### config.mk
export PLATFORM = asap7
export DESIGN_NAME = vga_timing_gen_flat
export DESIGN_NICKNAME = d
export VERILOG_FILES = /design/src/rtl/vga_timing_if.sv /design/src/rtl/vga_timing_gen.sv /design/src/flat_wrapper.sv
export SDC_FILE = /design/constraint.sdc
export NUM_CORES = 1
export LEC_CHECK = 0
export BUFFER_PORTS_ARGS = -buffer_cell BUFx2_ASAP7_75t_R
export CORE_ASPECT_RATIO = 0.9
export CORE_MARGIN = 0.75
export CORE_UTILIZATION = 30
export CORNER = TC
export DETAILED_ROUTE_END_ITERATION = 10
export PLACE_DENSITY = 0.46
export RECOVER_POWER = 50
export SETUP_SLACK_MARGIN = 20.0
export SLEW_MARGIN = 20
export SYNTH_ARGS = -nofsm -noshare
export SYNTH_HDL_FRONTEND = slang
export SYNTH_SLANG_ARGS = --single-unit
### constraint.sdc
# times in ps, capacitances in fF
create_clock -name clk -period 875 [get_ports clk]
set_input_delay 43.75 -clock clk [delete_from_list [all_inputs] [get_ports clk]]
set_output_delay 43.75 -clock clk [all_outputs]
set_load 3 [all_outputs]
### src/rtl/vga_timing_if.sv
// ----------------------------------------------------------------------------
// vga_timing_if
//   Raster timing bundle produced by vga_timing_gen and consumed by the pixel
//   pipeline.
//   Signals:
//     hsync, vsync   sync levels (polarity chosen by the generator)
//     visible        1 while (x,y) is inside the visible region
//     x, y           current horizontal / vertical count, CW bits each
//     line_start     one-clk pulse when x becomes 0
//     frame_start    one-clk pulse when (x,y) becomes (0,0)
//   Modports:
//     master         the timing generator (drives everything)
//     slave          a consumer (reads everything)
// ----------------------------------------------------------------------------
interface vga_timing_if #(
    parameter int CW = 10
);
    logic          hsync;
    logic          vsync;
    logic          visible;
    logic [CW-1:0] x;
    logic [CW-1:0] y;
    logic          line_start;
    logic          frame_start;

    modport master (
        output hsync, vsync, visible, x, y, line_start, frame_start
    );

    modport slave (
        input hsync, vsync, visible, x, y, line_start, frame_start
    );
endinterface

### src/rtl/vga_timing_gen.sv
// ----------------------------------------------------------------------------
// vga_timing_gen
//   Raster timing generator. Advances a horizontal/vertical pixel counter on
//   every clk where pix_en is high and produces registered sync, visible,
//   coordinate and line/frame start outputs describing the new position.
//   Ports:
//     clk     in   system clock
//     nrst    in   synchronous reset, active-low
//     pix_en  in   pixel-clock enable, one pixel per enabled clk
//     vga     master modport of vga_timing_if (hsync, vsync, visible, x, y,
//             line_start, frame_start)
// ----------------------------------------------------------------------------
module vga_timing_gen #(
    parameter int H_VISIBLE = 640,
    parameter int H_FRONT   = 16,
    parameter int H_SYNC    = 96,
    parameter int H_BACK    = 48,
    parameter int V_VISIBLE = 480,
    parameter int V_FRONT   = 10,
    parameter int V_SYNC    = 2,
    parameter int V_BACK    = 33,
    parameter bit HSYNC_POL = 1'b0,
    parameter bit VSYNC_POL = 1'b0,
    parameter int CW        = 10
) (
    input  logic            clk,
    input  logic            nrst,
    input  logic            pix_en,
    vga_timing_if.master    vga
);

    localparam int H_TOTAL  = H_VISIBLE + H_FRONT + H_SYNC + H_BACK;
    localparam int V_TOTAL  = V_VISIBLE + V_FRONT + V_SYNC + V_BACK;
    localparam int HS_START = H_VISIBLE + H_FRONT;
    localparam int HS_END   = H_VISIBLE + H_FRONT + H_SYNC;
    localparam int VS_START = V_VISIBLE + V_FRONT;
    localparam int VS_END   = V_VISIBLE + V_FRONT + V_SYNC;

    logic [CW-1:0] h_q, h_d;
    logic [CW-1:0] v_q, v_d;
    logic [CW-1:0] x_q, y_q;
    logic          hsync_q, vsync_q, visible_q;
    logic          line_start_q, frame_start_q;

    logic          hs_act_d, vs_act_d, visible_d;

    // Next counter position; counters park at (H_TOTAL-1, V_TOTAL-1) in reset
    // so the first enabled pixel lands on (0,0).
    always_comb begin
        h_d = h_q;
        v_d = v_q;
        if (pix_en) begin
            if (h_q == CW'(H_TOTAL - 1)) begin
                h_d = '0;
                v_d = (v_q == CW'(V_TOTAL - 1)) ? '0 : v_q + CW'(1);
            end else begin
                h_d = h_q + CW'(1);
            end
        end
    end

    // Decode the *next* position so outputs line up with the counter update.
    always_comb begin
        visible_d = (h_d < CW'(H_VISIBLE)) && (v_d < CW'(V_VISIBLE));
        hs_act_d  = (h_d >= CW'(HS_START)) && (h_d < CW'(HS_END));
        vs_act_d  = (v_d >= CW'(VS_START)) && (v_d < CW'(VS_END));
    end

    always_ff @(posedge clk) begin
        if (!nrst) begin
            h_q           <= CW'(H_TOTAL - 1);
            v_q           <= CW'(V_TOTAL - 1);
            x_q           <= '0;
            y_q           <= '0;
            visible_q     <= 1'b0;
            hsync_q       <= ~HSYNC_POL;
            vsync_q       <= ~VSYNC_POL;
            line_start_q  <= 1'b0;
            frame_start_q <= 1'b0;
        end else begin
            // Pulses are single-clk regardless of the enable.
            line_start_q  <= 1'b0;
            frame_start_q <= 1'b0;
            if (pix_en) begin
                h_q           <= h_d;
                v_q           <= v_d;
                x_q           <= h_d;
                y_q           <= v_d;
                visible_q     <= visible_d;
                hsync_q       <= hs_act_d ? HSYNC_POL : ~HSYNC_POL;
                vsync_q       <= vs_act_d ? VSYNC_POL : ~VSYNC_POL;
                line_start_q  <= (h_d == '0);
                frame_start_q <= (h_d == '0) && (v_d == '0);
            end
        end
    end

    assign vga.hsync       = hsync_q;
    assign vga.vsync       = vsync_q;
    assign vga.visible     = visible_q;
    assign vga.x           = x_q;
    assign vga.y           = y_q;
    assign vga.line_start  = line_start_q;
    assign vga.frame_start = frame_start_q;

endmodule

### src/flat_wrapper.sv
// flat-port wrapper written by rule: the top's interface ports become plain ports
module vga_timing_gen_flat 
#(
    parameter int H_VISIBLE = 640,
    parameter int H_FRONT   = 16,
    parameter int H_SYNC    = 96,
    parameter int H_BACK    = 48,
    parameter int V_VISIBLE = 480,
    parameter int V_FRONT   = 10,
    parameter int V_SYNC    = 2,
    parameter int V_BACK    = 33,
    parameter bit HSYNC_POL = 1'b0,
    parameter bit VSYNC_POL = 1'b0,
    parameter int CW        = 10
)
  (clk, nrst, pix_en, vga_hsync, vga_vsync, vga_visible, vga_x, vga_y, vga_line_start, vga_frame_start);
  vga_timing_if #(.CW(CW)) vga_i ();
  input  logic clk;
  input  logic nrst;
  input  logic pix_en;
  output wire logic [$bits(vga_i.hsync)-1:0] vga_hsync;
  output wire logic [$bits(vga_i.vsync)-1:0] vga_vsync;
  output wire logic [$bits(vga_i.visible)-1:0] vga_visible;
  output wire logic [$bits(vga_i.x)-1:0] vga_x;
  output wire logic [$bits(vga_i.y)-1:0] vga_y;
  output wire logic [$bits(vga_i.line_start)-1:0] vga_line_start;
  output wire logic [$bits(vga_i.frame_start)-1:0] vga_frame_start;
  assign vga_hsync = vga_i.hsync;
  assign vga_vsync = vga_i.vsync;
  assign vga_visible = vga_i.visible;
  assign vga_x = vga_i.x;
  assign vga_y = vga_i.y;
  assign vga_line_start = vga_i.line_start;
  assign vga_frame_start = vga_i.frame_start;
  vga_timing_gen #(.H_VISIBLE(H_VISIBLE), .H_FRONT(H_FRONT), .H_SYNC(H_SYNC), .H_BACK(H_BACK), .V_VISIBLE(V_VISIBLE), .V_FRONT(V_FRONT), .V_SYNC(V_SYNC), .V_BACK(V_BACK), .HSYNC_POL(HSYNC_POL), .VSYNC_POL(VSYNC_POL), .CW(CW)) u_core (.clk(clk), .nrst(nrst), .pix_en(pix_en), .vga(vga_i));
endmodule
**After elaboration in Yosys (flattened, before gate mapping)**

Cells that the tools add are included.

- Flip-flop bits (word level): 45
- Input bits: 3
- Output and inout port bits: 25
- Logic and storage cells: 33

- $add $sub $neg: 2
- Magnitude comparators: 6
- Equality and inequality tests: 2
- Muxes and demuxes: 7
- Reductions and logical operators: 7

Operator list:

| cell | number |
|---|---|
| $mux W10 | 5 |
| $add A10 B1 Y10 const B | 2 |
| $eq A10 B10 Y1 const B | 2 |
| $logic_not A10 Y1 | 2 |
| $lt A10 B10 Y1 const B | 2 |
| $lt A10 B9 Y1 const B | 2 |
| $ge A10 B10 Y1 const B | 1 |
| $ge A10 B9 Y1 const B | 1 |
| $logic_and A1 B1 Y1 | 4 |
| $mux W1 | 2 |
| $reduce_and A2 Y1 | 1 |

**Logic depth before layout (Yosys ltp)**

Gate-level depths: netlist (run 1).

- Depth in word-level cells: 7
- Gate-level depth with buffers: 9

**Worst setup path before layout (run 1)**

OpenSTA, ideal clock, no wires.

- Kind: register to register
- From: register u_core.h_q[9]
- To: register u_core.frame_start_q, in the netlist u_core.vga.frame_start
- Library setup time: 20.5 ps
- Data arrival time: 349.4 ps
- Data required time: 854.5 ps
- Setup slack: 505.1 ps
- Cell stages (with the launch flop): 9
- Cells stage by stage: DFFHQNx1 -> OR2x2 -> OR4x1 -> BUFx6f -> OR5x1 -> OR3x1 -> XNOR2x2 -> AND3x1 -> AND4x2

- Cells in the longest elaborated chain, start to end: 5
- Elaborated cells on any way between the ends: 9

RTL lines:

| item | RTL line | RTL |
|---|---|---|
| start: declaration | vga_timing_gen.sv:39 | `logic [CW-1:0] h_q, h_d;` |
| start signal: assignment | vga_timing_gen.sv:71 | `h_q <= CW'(H_TOTAL - 1);` |
| $add A10 B1 Y10 or $eq A10 B10 Y1 (tied branches) | vga_timing_gen.sv:57, vga_timing_gen.sv:53 |  |
| $mux W10 | vga_timing_gen.sv:53 | `if (h_q == CW'(H_TOTAL - 1)) begin` |
| $mux W10 | vga_timing_gen.sv:52 | `if (pix_en) begin` |
| $logic_not A10 Y1 | vga_timing_gen.sv:93 | `frame_start_q <= (h_d == '0) && (v_d == '0);` |
| $logic_and A1 B1 Y1 * | vga_timing_gen.sv:93 |  |
| end signal: assignment | vga_timing_gen.sv:93 |  |
| end: declaration | vga_timing_gen.sv:43 | `logic line_start_q, frame_start_q;` |

Mark *: on every way between the ends. The rest lies on a longest branch, timed or not.
A chain may end at the register's enable or synchronous reset.

**Worst setup path after layout (run 1)**

- From: register u_core.h_q[8]
- To: register u_core.frame_start_q, in the netlist u_core.vga.frame_start

Same word-level chain as after synthesis.

==> results of run 1 <==
## flip-flops by register name (all words and copies together), names as in the netlist
name                    cells
u_core.vga.visible          1
u_core.vga.vsync            1
u_core.vga.frame_start      1
u_core.v_q                  3
u_core.vga.y               10
u_core.h_q                  7
u_core.vga.hsync            1
u_core.vga.x               10
u_core.vga.line_start       1
## synthesized netlist by cell type
master,count
OR4x1_ASAP7_75t_R,6
INVx2_ASAP7_75t_R,1
NAND3x1_ASAP7_75t_R,4
OR5x1_ASAP7_75t_R,4
XOR2x2_ASAP7_75t_R,3
XNOR2x1_ASAP7_75t_R,1
INVx1_ASAP7_75t_R,30
OA21x2_ASAP7_75t_R,6
OA211x2_ASAP7_75t_R,10
AND5x1_ASAP7_75t_R,3
NAND2x1_ASAP7_75t_R,19
OR2x2_ASAP7_75t_R,7
AO32x1_ASAP7_75t_R,1
AND2x2_ASAP7_75t_R,6
BUFx6f_ASAP7_75t_R,2
OAI21x1_ASAP7_75t_R,5
AND4x2_ASAP7_75t_R,1
AND3x1_ASAP7_75t_R,10
BUFx3_ASAP7_75t_R,1
OR3x1_ASAP7_75t_R,12
XNOR2x2_ASAP7_75t_R,6
OAI22x1_ASAP7_75t_R,1
OR4x2_ASAP7_75t_R,2
NOR2x1_ASAP7_75t_R,14
DFFHQNx1_ASAP7_75t_R,35
AND4x1_ASAP7_75t_R,3
AO21x1_ASAP7_75t_R,13
BUFx2_ASAP7_75t_R,23
## power breakdown
part           switching [W]  total [W]  internal, W
clock              0.0000178  0.0000296    0.0000118
combinational      0.0000142  0.0000259    0.0000117
sequential        0.00000374  0.0000553    0.0000516
## worst paths after layout
kind | end | cells after the start | start
worst max-delay path | u_core.vga.frame_start | 7 | u_core.h_q[8]
worst min register to register | u_core.vga.hsync | 2 | u_core.vga.hsync
worst min-delay path | u_core.h_q[4] | 2 | nrst
worst max register to register | u_core.vga.frame_start | 7 | u_core.h_q[8]
## cell families (layout without fill, tap and decap cells)
kind of cell / count (synthesis) / count (layout) / synth area share [%]
simple gates: 91 / 91 / 31.3
buf+inv: 57 / 66 / 12.4
compound gates: 36 / 36 / 13.6
xor+xnor: 10 / 10 / 5.85
flops: 35 / 35 / 36.9
## per-stage QoR
step	hold slack [ps]	util, %	worst slack (ps)
after floorplan	65.0	-	505
after global placement	67.7	32.8	458
after detailed placement	67.4	32.8	452
after CTS	32.7	33.6	476
after global routing	32.7	33.6	463
final	33.2	33.6	473
## layer usage
layer | part of all wire [%] | wire length (um)
M2 | 45 | 229
M3 | 47 | 237
M4 | 5.7 | 29
M5 | 2.6 | 13
M6 | 0 | 0
M7 | 0 | 0
## layout make-up
class | count | share of cell area (%)
clock buffers | 6 | 1.88
clock inverters | 2 | 0.578
inverters | 31 | 4.48
multi-input cells | 137 | 46.5
flip-flops and latches | 35 | 33.7
well taps | 66 | 6.36
repair buffers | 27 | 6.51
==> out/summary.txt, run 1 <==
# setup viols final -> 0
Cell family with most CP delay -> simple AND/OR/NAND/NOR gates
Portion of synthesized cell area occupied by the leading cell type -> 36.9%
Die Width -> 11.6 um
Rows -> 33
Wire length per cell after detailed routing -> 1.67 um
Total length of routed wires -> 509 um
Post-cts resize count -> 0
Final Hold Vio Count -> 0
Sequential-to-total area share from yosys stat -> 36.9%
Leakage power figure -> 26.3 nW
GRT Overall Usage -> 5.30%
Run status -> finished clean
Maximum ir drop on the vdd rail -> 728 uV
Maximum count of clock buffers along a single path -> 2
Leading cell type in the layout, fill and taps excluded -> DFFHQNx1_ASAP7_75t_R
Antenna Violating Nets Remaining -> 0
Hold-fix buffer count after cts -> 0
Type of the worst min-delay path -> input port to register
Detailed router's first-iteration violation count -> 40
Number of buffers inserted during clock tree synthesis -> 5
Maximum number of pins on one net before global-route repair -> 27
Tightest Pin Transition -> 112 ps
Effective utilization at floorplan -> 30.8%
Top cells by area, synth -> DFFHQNx1_ASAP7_75t_R 37%, BUFx2_ASAP7_75t_R 6.1%, NAND2x1_ASAP7_75t_R 6.0%, INVx1_ASAP7_75t_R 4.7%, NOR2x1_ASAP7_75t_R 4.4%
Drt first pass iters -> 3
Fill cell count -> 451
Worst-Skew Late Latency -> 53 ps
Detail-routed via count per cell -> 6.04
Dominant cell type by area after synthesis -> DFFHQNx1_ASAP7_75t_R
Routed via count -> 1,837
Netlist area before placement -> 27.7 um2
Design Area, Final -> 30.3 um2
# DRC -> 0
Peak per-stage delay on the critical path -> 81 ps
Worst reg2reg setup slack -> 473 ps
Post-synthesis average cell area -> 0.121 um2
Ratio of cells with drive above 1 in the final layout -> 31.9%
FF+latch area -> 10.2 um2
Number of standard cells in the layout, taps in and fillers out -> 304
Global-route track usage on M4 -> 1.91%
FF+latch count, synth -> 35
Vias in the first global route -> 1,779
Share of the cycle needed by the critical path after routing -> 45.9%
Clock edge transition at the registers on the reported setup and hold paths -> 36 ps
Post-Syn Nets -> 232
Aggregate global routing overflow -> 0
Total cell area at the placement stage -> 29.5 um2
Maximum net fanout on the critical path -> 9
Placed Instances -> 296
Warnings, synthesis -> 1
Nature of the critical path startpoint -> register
Total negative setup slack -> 0 ps
Total power divided by cell area -> 3660 nW/um2
Die Ht -> 10.6 um
Clock Sink Count -> 35
Setup repair after global routing missed its margin -> false
TritonCTS clock tree -> built
Count of max-cap constraint violations -> 0
Global-route wire length before repair -> 834 um
Growth of design area from synthesis to finish -> 9.27%
Area inside the core boundary -> 90.0 um2
Final Skew -> 4.85 ps
Number of port buffers -> 27
Cell with the largest stage delay on the worst path -> DFFHQNx1_ASAP7_75t_R
Buffers and inverters on the worst path -> 0
Crit. End Element -> register
Overall power consumption -> 0.000111 W
GRT M2 Usage -> 12.4%
NumNets Final -> 240
Cell at the root of the clock tree -> BUFx2_ASAP7_75t_R
Cell count after synthesis -> 229
CP Data Required Time -> 916 ps
Time the worst path needs with I/O delays and setup -> 402 ps
Area used by multi-input combinational logic -> 14.1 um2
Pins Over Slew Limit -> 0
Cell breakdown of the critical path -> OR2x2 > OR4x1 > OR4x2 > OR3x1 > NAND3x1 > AND3x1 > AND4x2
GR Layer Usage M3 -> 10.0%
DIE AREA -> 123 um2
H-tree lvl count -> 2
# diodes -> 0
Slew HR -> 65.2%
Fmax -> 2.49 GHz
Commonest cells after routing, fill and taps aside -> 35 x DFFHQNx1_ASAP7_75t_R, 32 x BUFx2_ASAP7_75t_R, 31 x INVx1_ASAP7_75t_R
Netlist cell types -> 28
Layer with the highest usage -> M2
Count of boundary I/O pins -> 28
Arrival time at the worst endpoint -> 443 ps
Final weighted congestion in routability-driven placement -> 0.525
Detailed placement HPWL -> 368 um
Critical Setup Path Class -> register to register
Postcts setup bufs -> 0
No activity file was read; power rests on OpenSTA's default activity.
==> run 2, diff against run 1 <==
--- a/config.mk
+++ b/config.mk
@@ -5,13 +5,14 @@
 export SDC_FILE = /design/constraint.sdc
 export NUM_CORES = 1
 export LEC_CHECK = 0
+export ABC_AREA = 1
 export BUFFER_PORTS_ARGS = -buffer_cell BUFx2_ASAP7_75t_R
 export CORE_ASPECT_RATIO = 0.9
 export CORE_MARGIN = 0.75
 export CORE_UTILIZATION = 30
 export CORNER = TC
 export DETAILED_ROUTE_END_ITERATION = 10
-export PLACE_DENSITY = 0.46
+export PLACE_DENSITY = 0.45
 export RECOVER_POWER = 50
 export SETUP_SLACK_MARGIN = 20.0
 export SLEW_MARGIN = 20
==> constraint.sdc (replaced) <==
# times in ps, capacitances in fF
create_clock -name clk -period 402 [get_ports clk]
set_input_delay 20.1 -clock clk [delete_from_list [all_inputs] [get_ports clk]]
set_output_delay 20.1 -clock clk [all_outputs]
set_load 3 [all_outputs]
==> run 2 against run 1 <==
  * Cell area grew 23%
  * Via count grew 11%
  * Hold slack lost 33 ps
  * Register-to-register slack lost 410 ps
  * Synthesized cell count grew 18%
  * Largest power group unchanged
  * Maximum frequency grew 19%
==> out/summary.txt, run 2 <==
Growth of design area from synthesis to finish -> 13.7%
Final weighted congestion in routability-driven placement -> 0.529 (+0.71%)
Count of boundary I/O pins -> 28 (unchanged)
Time the worst path needs with I/O delays and setup -> 337 ps (-65.0 ps)
Clock edge transition at the registers on the reported setup and hold paths -> 26 ps (-10 ps)
# DRC -> 0 (unchanged)
Most frequently used cell type in the post-synthesis netlist -> INVx1_ASAP7_75t_R
Post-layout util -> 34.9% (+1.3 points)
Dominant cell type by area after synthesis -> DFFHQNx1_ASAP7_75t_R
Detailed placement HPWL -> 456 um (+24%)
H-tree lvl count -> 2 (unchanged)
Drt first pass iters -> 2 (-1)
Top cells by area, synth -> DFFHQNx1_ASAP7_75t_R 31%, NAND2x1_ASAP7_75t_R 9.1%, NOR2x1_ASAP7_75t_R 8.6%, AOI21x1_ASAP7_75t_R 6.8%, INVx1_ASAP7_75t_R 5.7%
Total length of routed wires -> 590 um (+16%)
Synth cell count leaders -> 43 x INVx1_ASAP7_75t_R, 35 x DFFHQNx1_ASAP7_75t_R, 34 x NAND2x1_ASAP7_75t_R
Netlist area before placement -> 32.7 um2 (+18%)
Postcts setup bufs -> 0 (unchanged)
Final worst-path setup slack -> 65.3 ps (-408 ps)
Worst reg2reg path startpoint -> u_core.h_q[0]
Number of standard cells in the layout, taps in and fillers out -> 365 (+20%)
Clock Sink Count -> 35 (unchanged)
Number of port buffers -> 27 (unchanged)
Antenna Violating Nets Remaining -> 0 (unchanged)
Startpoint of the worst setup timing path -> u_core.h_q[0]
Synthesized-area fraction occupied by and/or/nand/nor cells -> 40.0% (+8.7 points)
Rows -> 36 (+9.1%)
Fraction of synthesis flops using an asynchronous set or reset pin -> 0% (unchanged)
Adder and majority cell fraction of the synthesized area -> 0% (unchanged)
Ratio of cells with drive above 1 in the final layout -> 26.3% (-5.7 points)
Maximum net fanout on the critical path -> 9 (unchanged)
Detail-routed via count per cell -> 5.59 (-7.5%)
Flip-flop cell with the highest count after synthesis -> DFFHQNx1_ASAP7_75t_R
Setup repair after global routing missed its margin -> false
Leading cell type in the layout, fill and taps excluded -> INVx1_ASAP7_75t_R
Warnings, synthesis -> 1 (unchanged)
Count of max-cap constraint violations -> 0 (unchanged)
# setup viols final -> 0 (unchanged)
Cell breakdown of the critical path -> NOR2x2 > AND2x2 > NAND2x1 > NOR2x2 > NAND2x2 > OAI21x1 > NAND2x1 > NAND2x1 > NOR2x1 > NAND2x1 > NOR3x1
Crit. End Element -> register
Number of buffers inserted during clock tree synthesis -> 5 (unchanged)
Share of the cycle needed by the critical path after routing -> 83.8% (+38 points)
Maximum count of clock buffers along a single path -> 2 (unchanged)
Sequential-to-total area share from yosys stat -> 31.2% (-5.7 points)
Final Skew -> 3.97 ps (-0.888 ps)
Total power divided by cell area -> 9860 nW/um2 (+170%)
Aggregate global routing overflow -> 0 (unchanged)
Netlist cell types -> 29 (+3.6%)
Cell with the largest stage delay on the worst path -> DFFHQNx1_ASAP7_75t_R
Compound-Gate Fraction of Synth Area -> 15.9% (+2.4 points)
FF+latch count, synth -> 35 (unchanged)
Arrival time at the worst endpoint -> 380 ps (-63 ps)
TritonCTS clock tree -> built
Detailed router's first-iteration violation count -> 52 (+30%)
Vias in the first global route -> 2,038 (+15%)
Maximum number of pins on one net before global-route repair -> 21 (-22%)
Cell at the root of the clock tree -> BUFx4_ASAP7_75t_R
Run status -> finished clean
Post-Syn Nets -> 274 (+18%)
Nature of the critical path startpoint -> register
NumNets Final -> 295 (+23%)
Overall power consumption -> 0.000367 W (+230%)
Post-synthesis average cell area -> 0.121 um2 (-0.10%)
GRT Overall Usage -> 5.40% (+0.10 points)
CP Data Required Time -> 445 ps (-471 ps)
Final Hold Vio Count -> 0 (unchanged)
Total negative setup slack -> 0 ps (unchanged)
Worst-Skew Late Latency -> 57 ps (+4 ps)
Slew HR -> 46.5% (-19 points)
Portion of synthesized cell area occupied by the leading cell type -> 31.2% (-5.7 points)
Worst slack after detailed placement -> 84.1 ps (-368 ps)
Global-route wire length before repair -> 963 um (+15%)
Peak per-stage delay on the critical path -> 72 ps (-9 ps)
Main combinational cell family by area after synthesis -> simple AND/OR/NAND/NOR gates
Post-synthesis share of cell area spent on xor and xnor gates -> 2.45% (-3.4 points)
Wire length per cell after detailed routing -> 1.62 um (-3.5%)
Effective utilization at floorplan -> 30.7% (-0.053 points)
Placed Instances -> 356 (+20%)
Maximum ir drop on the vdd rail -> 4070 uV (+460%)
Die Ht -> 11.4 um (+7.5%)
Cell count after synthesis -> 271 (+18%)
Leakage power figure -> 30.3 nW (+15%)
Pins Over Slew Limit -> 0 (unchanged)
Cell occurring most often along the worst timing path -> NAND2x1_ASAP7_75t_R
Fmax -> 2.97 GHz (+19%)
Startpoint of the tightest hold check path -> pix_en
Tightest Pin Transition -> 171 ps (+59.8 ps)
# diodes -> 0 (unchanged)
Routed via count -> 2,040 (+11%)
Commonest cells after routing, fill and taps aside -> 47 x INVx1_ASAP7_75t_R, 35 x NAND2x1_ASAP7_75t_R, 35 x DFFHQNx1_ASAP7_75t_R
Critical Setup Path Class -> register to register
Die Width -> 12.5 um (+7.6%)
Type of the worst min-delay path -> input port to register
Area inside the core boundary -> 107 um2 (+18%)
DIE AREA -> 143 um2 (+16%)
==> run 2: cell count changes in the layout (fill, tap and decap cells not counted), moves of 6 or more <==
cell	delta
OAI21x1_ASAP7_75t_R	+9
OR3x1_ASAP7_75t_R	-10
OA211x2_ASAP7_75t_R	-8
NAND2x1_ASAP7_75t_R	+16
AOI21x1_ASAP7_75t_R	+19
NOR2x2_ASAP7_75t_R	+6
AO21x1_ASAP7_75t_R	-7
INVx1_ASAP7_75t_R	+16
NOR2x1_ASAP7_75t_R	+18
==> run 2: cell families (layout without fill, tap and decap cells) <==
logic type,after synthesis,count (layout)
buf+inv,64,86
xor+xnor,5,5
flops,35,35
compound gates,47,47
simple gates,120,120
==> run 2: repair_timing <==
| item | in CTS | in global routing |
|---|---|---|
| gates resized for setup | 0 | 0 |
| endpoints found under the hold margin | 3 | 0 |
| hold buffers | 1 | 0 |
==> run 2: routing by layer <==
metal / track usage [%] / share of wire, % / routed length, um
M2: 11.9 / 43 / 256
M5: 1.56 / 2.4 / 14
M4: 2.08 / 4.7 / 28
M7: 0 / 0 / 0
M3: 10.7 / 49 / 291
M6: 0 / 0 / 0
==> run 2: through the flow <==
stage	cell area, um2	hold WS [ps]
finish	37.2	0.284
global route	37.2	-1.39
CTS	37.5	1.97
detailed placement	35.8	51.7
global placement	35.8	53.2
floorplan	32.7	41.5
==> run 2: worst max-delay path, delay by kind of cell (launching register included) <==
family,cells,cell delay (ps)
simple gates,10,233
flops,1,72
compound gates,1,15
==> run 2: path summary, 6_finish.rpt <==
check	depth (start not counted)	slack, ps	endpoint
worst max-delay path	11	65	u_core.vga.frame_start
worst min register to register	3	66	u_core.vga.x[8]
worst min-delay path	3	0.3	u_core.vga.x[1]
worst max register to register	11	65	u_core.vga.frame_start
==> run 2: power breakdown <==
part | leakage, nW | internal [W] | switching, W
Clock | 2.34 | 0.0000822 | 0.0000404
Sequential | 7.77 | 0.000117 | 0.00000982
Combinational | 20.2 | 0.0000423 | 0.0000750
==> run 2: cell type report <==
cell class,instances,area [um2]
clock buffer,8,1.59
sequential,35,10.2
multi-input combinational,172,19.0
timing repair buffer,30,2.19
inverter,48,2.11
tap,72,2.10
fill,546,69.3
==> run 3, diff against run 2 <==
==> constraint.sdc (replaced) <==
# times in ps, capacitances in fF
create_clock -name clk -period 310 [get_ports clk]
set_input_delay 15.5 -clock clk [delete_from_list [all_inputs] [get_ports clk]]
set_output_delay 15.5 -clock clk [all_outputs]
set_load 3 [all_outputs]
==> run 3 against run 2 <==
  * Flip-flop and latch count unchanged
  * Non-clock buffer count increased by 21
  * Setup slack got worse by 49 ps
  * Die area unchanged
  * Global-route usage increased by 0.21 points
  * Register-to-register slack got worse by 49 ps
  * Via count increased by 5.6%
  * Total power increased by 20%
  * Clock power decreased by 23%
  * Maximum frequency increased by 15%
  * Largest power group is now combinational cells
  * Highest routed layer unchanged
==> out/summary.txt, run 3 (synthesis results as in run 2) <==
Run status -> finished clean
Global-route wire length before repair -> 1.02 mm (+5.8%)
Sum of routed wire segments on M2 -> 288 um (+13%)
Proportion of power drawn by flip-flops and latches -> 37.1% (+2.5 points)
Slew HR -> 50.9% (+4.4 points)
Fill cell count -> 558 (+2.2%)
Ratio of cells with drive above 1 in the final layout -> 34.6% (+8.3 points)
Effective utilization at floorplan -> 30.7% (unchanged)
Wire length per cell after detailed routing -> 1.60 um (-1.0%)
H-tree lvl count -> 2 (unchanged)
Setup repair after global routing missed its margin -> true
NumNets Final -> 317 (+7.5%)
Arrival time at the worst endpoint -> 337 ps (-43 ps)
CP Data Required Time -> 353 ps (-92 ps)
Detailed placement HPWL -> 470 um (+3.0%)
Commonest cells after routing, fill and taps aside -> 44 x INVx1_ASAP7_75t_R, 34 x NAND2x1_ASAP7_75t_R, 32 x BUFx2_ASAP7_75t_R, 32 x DFFHQNx1_ASAP7_75t_R, 30 x NOR2x1_ASAP7_75t_R
GRT Overall Usage -> 5.61% (+0.21 points)
Peak per-stage delay on the critical path -> 72 ps (about the same)
Die Width -> 12.5 um (unchanged)
DIE AREA -> 143 um2 (unchanged)
Cell at the root of the clock tree -> BUFx4_ASAP7_75t_R
Area inside the core boundary -> 107 um2 (unchanged)
Cell occurring most often along the worst timing path -> NAND2x1_ASAP7_75t_R
M4 Routed Length -> 35 um (+25%)
Detail-routed via count per cell -> 5.57 (-0.37%)
Aggregate global routing overflow -> 0 (unchanged)
Overall power consumption -> 0.000441 W (+20%)
Critical Setup Path Class -> register to register
Maximum ir drop on the vdd rail -> 3500 uV (-14%)
Count of max-cap constraint violations -> 0 (unchanged)
Detailed router's first-iteration violation count -> 29 (-44%)
Fmax -> 3.40 GHz (+15%)
Number of buffers inserted during clock tree synthesis -> 5 (unchanged)
Worst-Skew Late Latency -> 55 ps (-2 ps)
TritonCTS clock tree -> built
Area used by multi-input combinational logic -> 19.3 um2 (+1.8%)
Final Hold Vio Count -> 0 (unchanged)
Hold-fix buffer count after cts -> 0 (-1)
Nature of the critical path startpoint -> register
Total length of routed wires -> 619 um (+4.9%)
Die Ht -> 11.4 um (unchanged)
Maximum number of pins on one net before global-route repair -> 20 (-4.8%)
Drt first pass iters -> 3 (+1)
Final Skew -> 2.77 ps (-1.20 ps)
Cell with the largest stage delay on the worst path -> DFFHQNx1_ASAP7_75t_R
Antenna Violating Nets Remaining -> 0 (unchanged)
# setup viols final -> 0 (unchanged)
Net Sw Power -> 0.000166 W (+32%)
Number of port buffers -> 27 (unchanged)
Rows -> 36 (unchanged)
Time the worst path needs with I/O delays and setup -> 294 ps (-42.7 ps)
Total negative setup slack -> 0 ps (unchanged)
Switching power as a share of total power -> 37.6% (+3.4 points)
Pins Over Slew Limit -> 0 (unchanged)
Crit. End Element -> register
FF+latch area -> 10.2 um2 (+0.43%)
Clock edge transition at the registers on the reported setup and hold paths -> 22 ps (-4 ps)
Vias in the first global route -> 2,135 (+4.8%)
# diodes -> 0 (unchanged)
Cell internal power dissipation -> 0.000276 W (+14%)
Sum of M3 wire segment lengths after detailed routing -> 286 um (-1.7%)
# DRC -> 0 (unchanged)
Tightest Pin Transition -> 157 ps (-14.1 ps)
Leakage power figure -> 32.8 nW (+8.3%)
Count of boundary I/O pins -> 28 (unchanged)
Clk pwr share -> 21.5% (-12 points)
Worst reg2reg setup slack -> 16 ps (-49 ps)
Maximum net fanout on the critical path -> 5 (-4)
Type of the worst min-delay path -> input port to register
Clock Sink Count -> 35 (unchanged)
Routed via count -> 2,155 (+5.6%)
Share of the cycle needed by the critical path after routing -> 94.9% (+11 points)
Final weighted congestion in routability-driven placement -> 0.520 (-1.6%)
Total power divided by cell area -> 11,300 nW/um2 (+15%)
Maximum count of clock buffers along a single path -> 2 (unchanged)
Proportion of power drawn by combinational gates -> 41.3% (+9.3 points)
Cell breakdown of the critical path -> INVx5 > NOR2x2 > NAND3x2 > NOR2x2 > NAND2x2 > NAND2x1 > NAND2x1 > NAND3x1 > NOR2x1 > NAND2x1 > NOR3x1
Growth of design area from synthesis to finish -> 18.8%
Leading cell type in the layout, fill and taps excluded -> INVx1_ASAP7_75t_R
[run 3: changes by cell type in the layout (fill, tap and decap cells not counted), sizes merged]
cell  delta
NOR2     +1
BUF     +21
[run 3: area by class of cell]
type	instances	share of cell area, %
multi-input combinational	173	49.7
tap	72	5.40
timing repair buffer	51	10.6
inverter	48	5.66
clock buffer	8	2.21
sequential	35	26.3
[run 3: worst max-delay path, delay by kind of cell, from the launching register on]
kind	cells	cell delay, ps
AND/OR/NAND/NOR	10	188
flip-flops	1	72
buffers and inverters	1	18
[run 3: per-stage QoR]
| step | instance area, um2 | worst slack (ps) | instances | utilization [%] | hold WS [ps] |
|---|---|---|---|---|---|
| 3_5_place_dp | 36.8 | 8.77 | 366 | 34.5 | 66.8 |
| 5_1_grt | 38.9 | 1.25 | 387 | 36.5 | 5.40 |
| 4_1_cts | 38.2 | 16.0 | 380 | 35.9 | 7.13 |
| 2_1_floorplan | 32.8 | 21.6 | 271 | - | 36.8 |
| 3_3_place_gp | 36.8 | 14.0 | 366 | 34.5 | 66.1 |
| 6_report | 38.9 | 16.0 | 387 | 36.5 | 6.76 |
[run 3: path summary, 6_finish.rpt]
check,from,end,depth (start not counted)
setup / recovery,u_core.vga.x[5],u_core.vga.frame_start,11
setup reg to reg,u_core.vga.x[5],u_core.vga.frame_start,11
hold / removal,nrst,u_core.h_q[4],3
hold reg to reg,u_core.vga.visible,u_core.vga.visible,3
[run 3: power groups by stage]
stage          Sequential (W)  Clock (W)  Combinational [W]
4_1_cts              0.000163  0.0000966           0.000174
5_1_grt              0.000165   0.000101           0.000192
2_1_floorplan        0.000170          0           0.000137
6_report             0.000164  0.0000950           0.000182
3_3_place_gp         0.000169          0           0.000165
3_5_place_dp         0.000169          0           0.000164
[run 3: metal layers]
| layer | GRT usage (%) | up-vias | share of wire [%] |
|---|---|---|---|
| M5 | 1.11 | 0 | 1.5 |
| M4 | 1.80 | 12 | 5.7 |
| M1 | - | 919 | - |
| M2 | 14.4 | 1147 | 47 |
| M7 | 0 | - | 0 |
| M6 | 0 | 0 | 0 |
| M3 | 10.1 | 77 | 46 |
[run 3: timing repair]
action	4_1_cts	5_1_grt
pin swaps	5	6
setup buffers	5	7
resized for setup	2	3
endpoints found under the setup margin	4	6
gates cloned	1	0
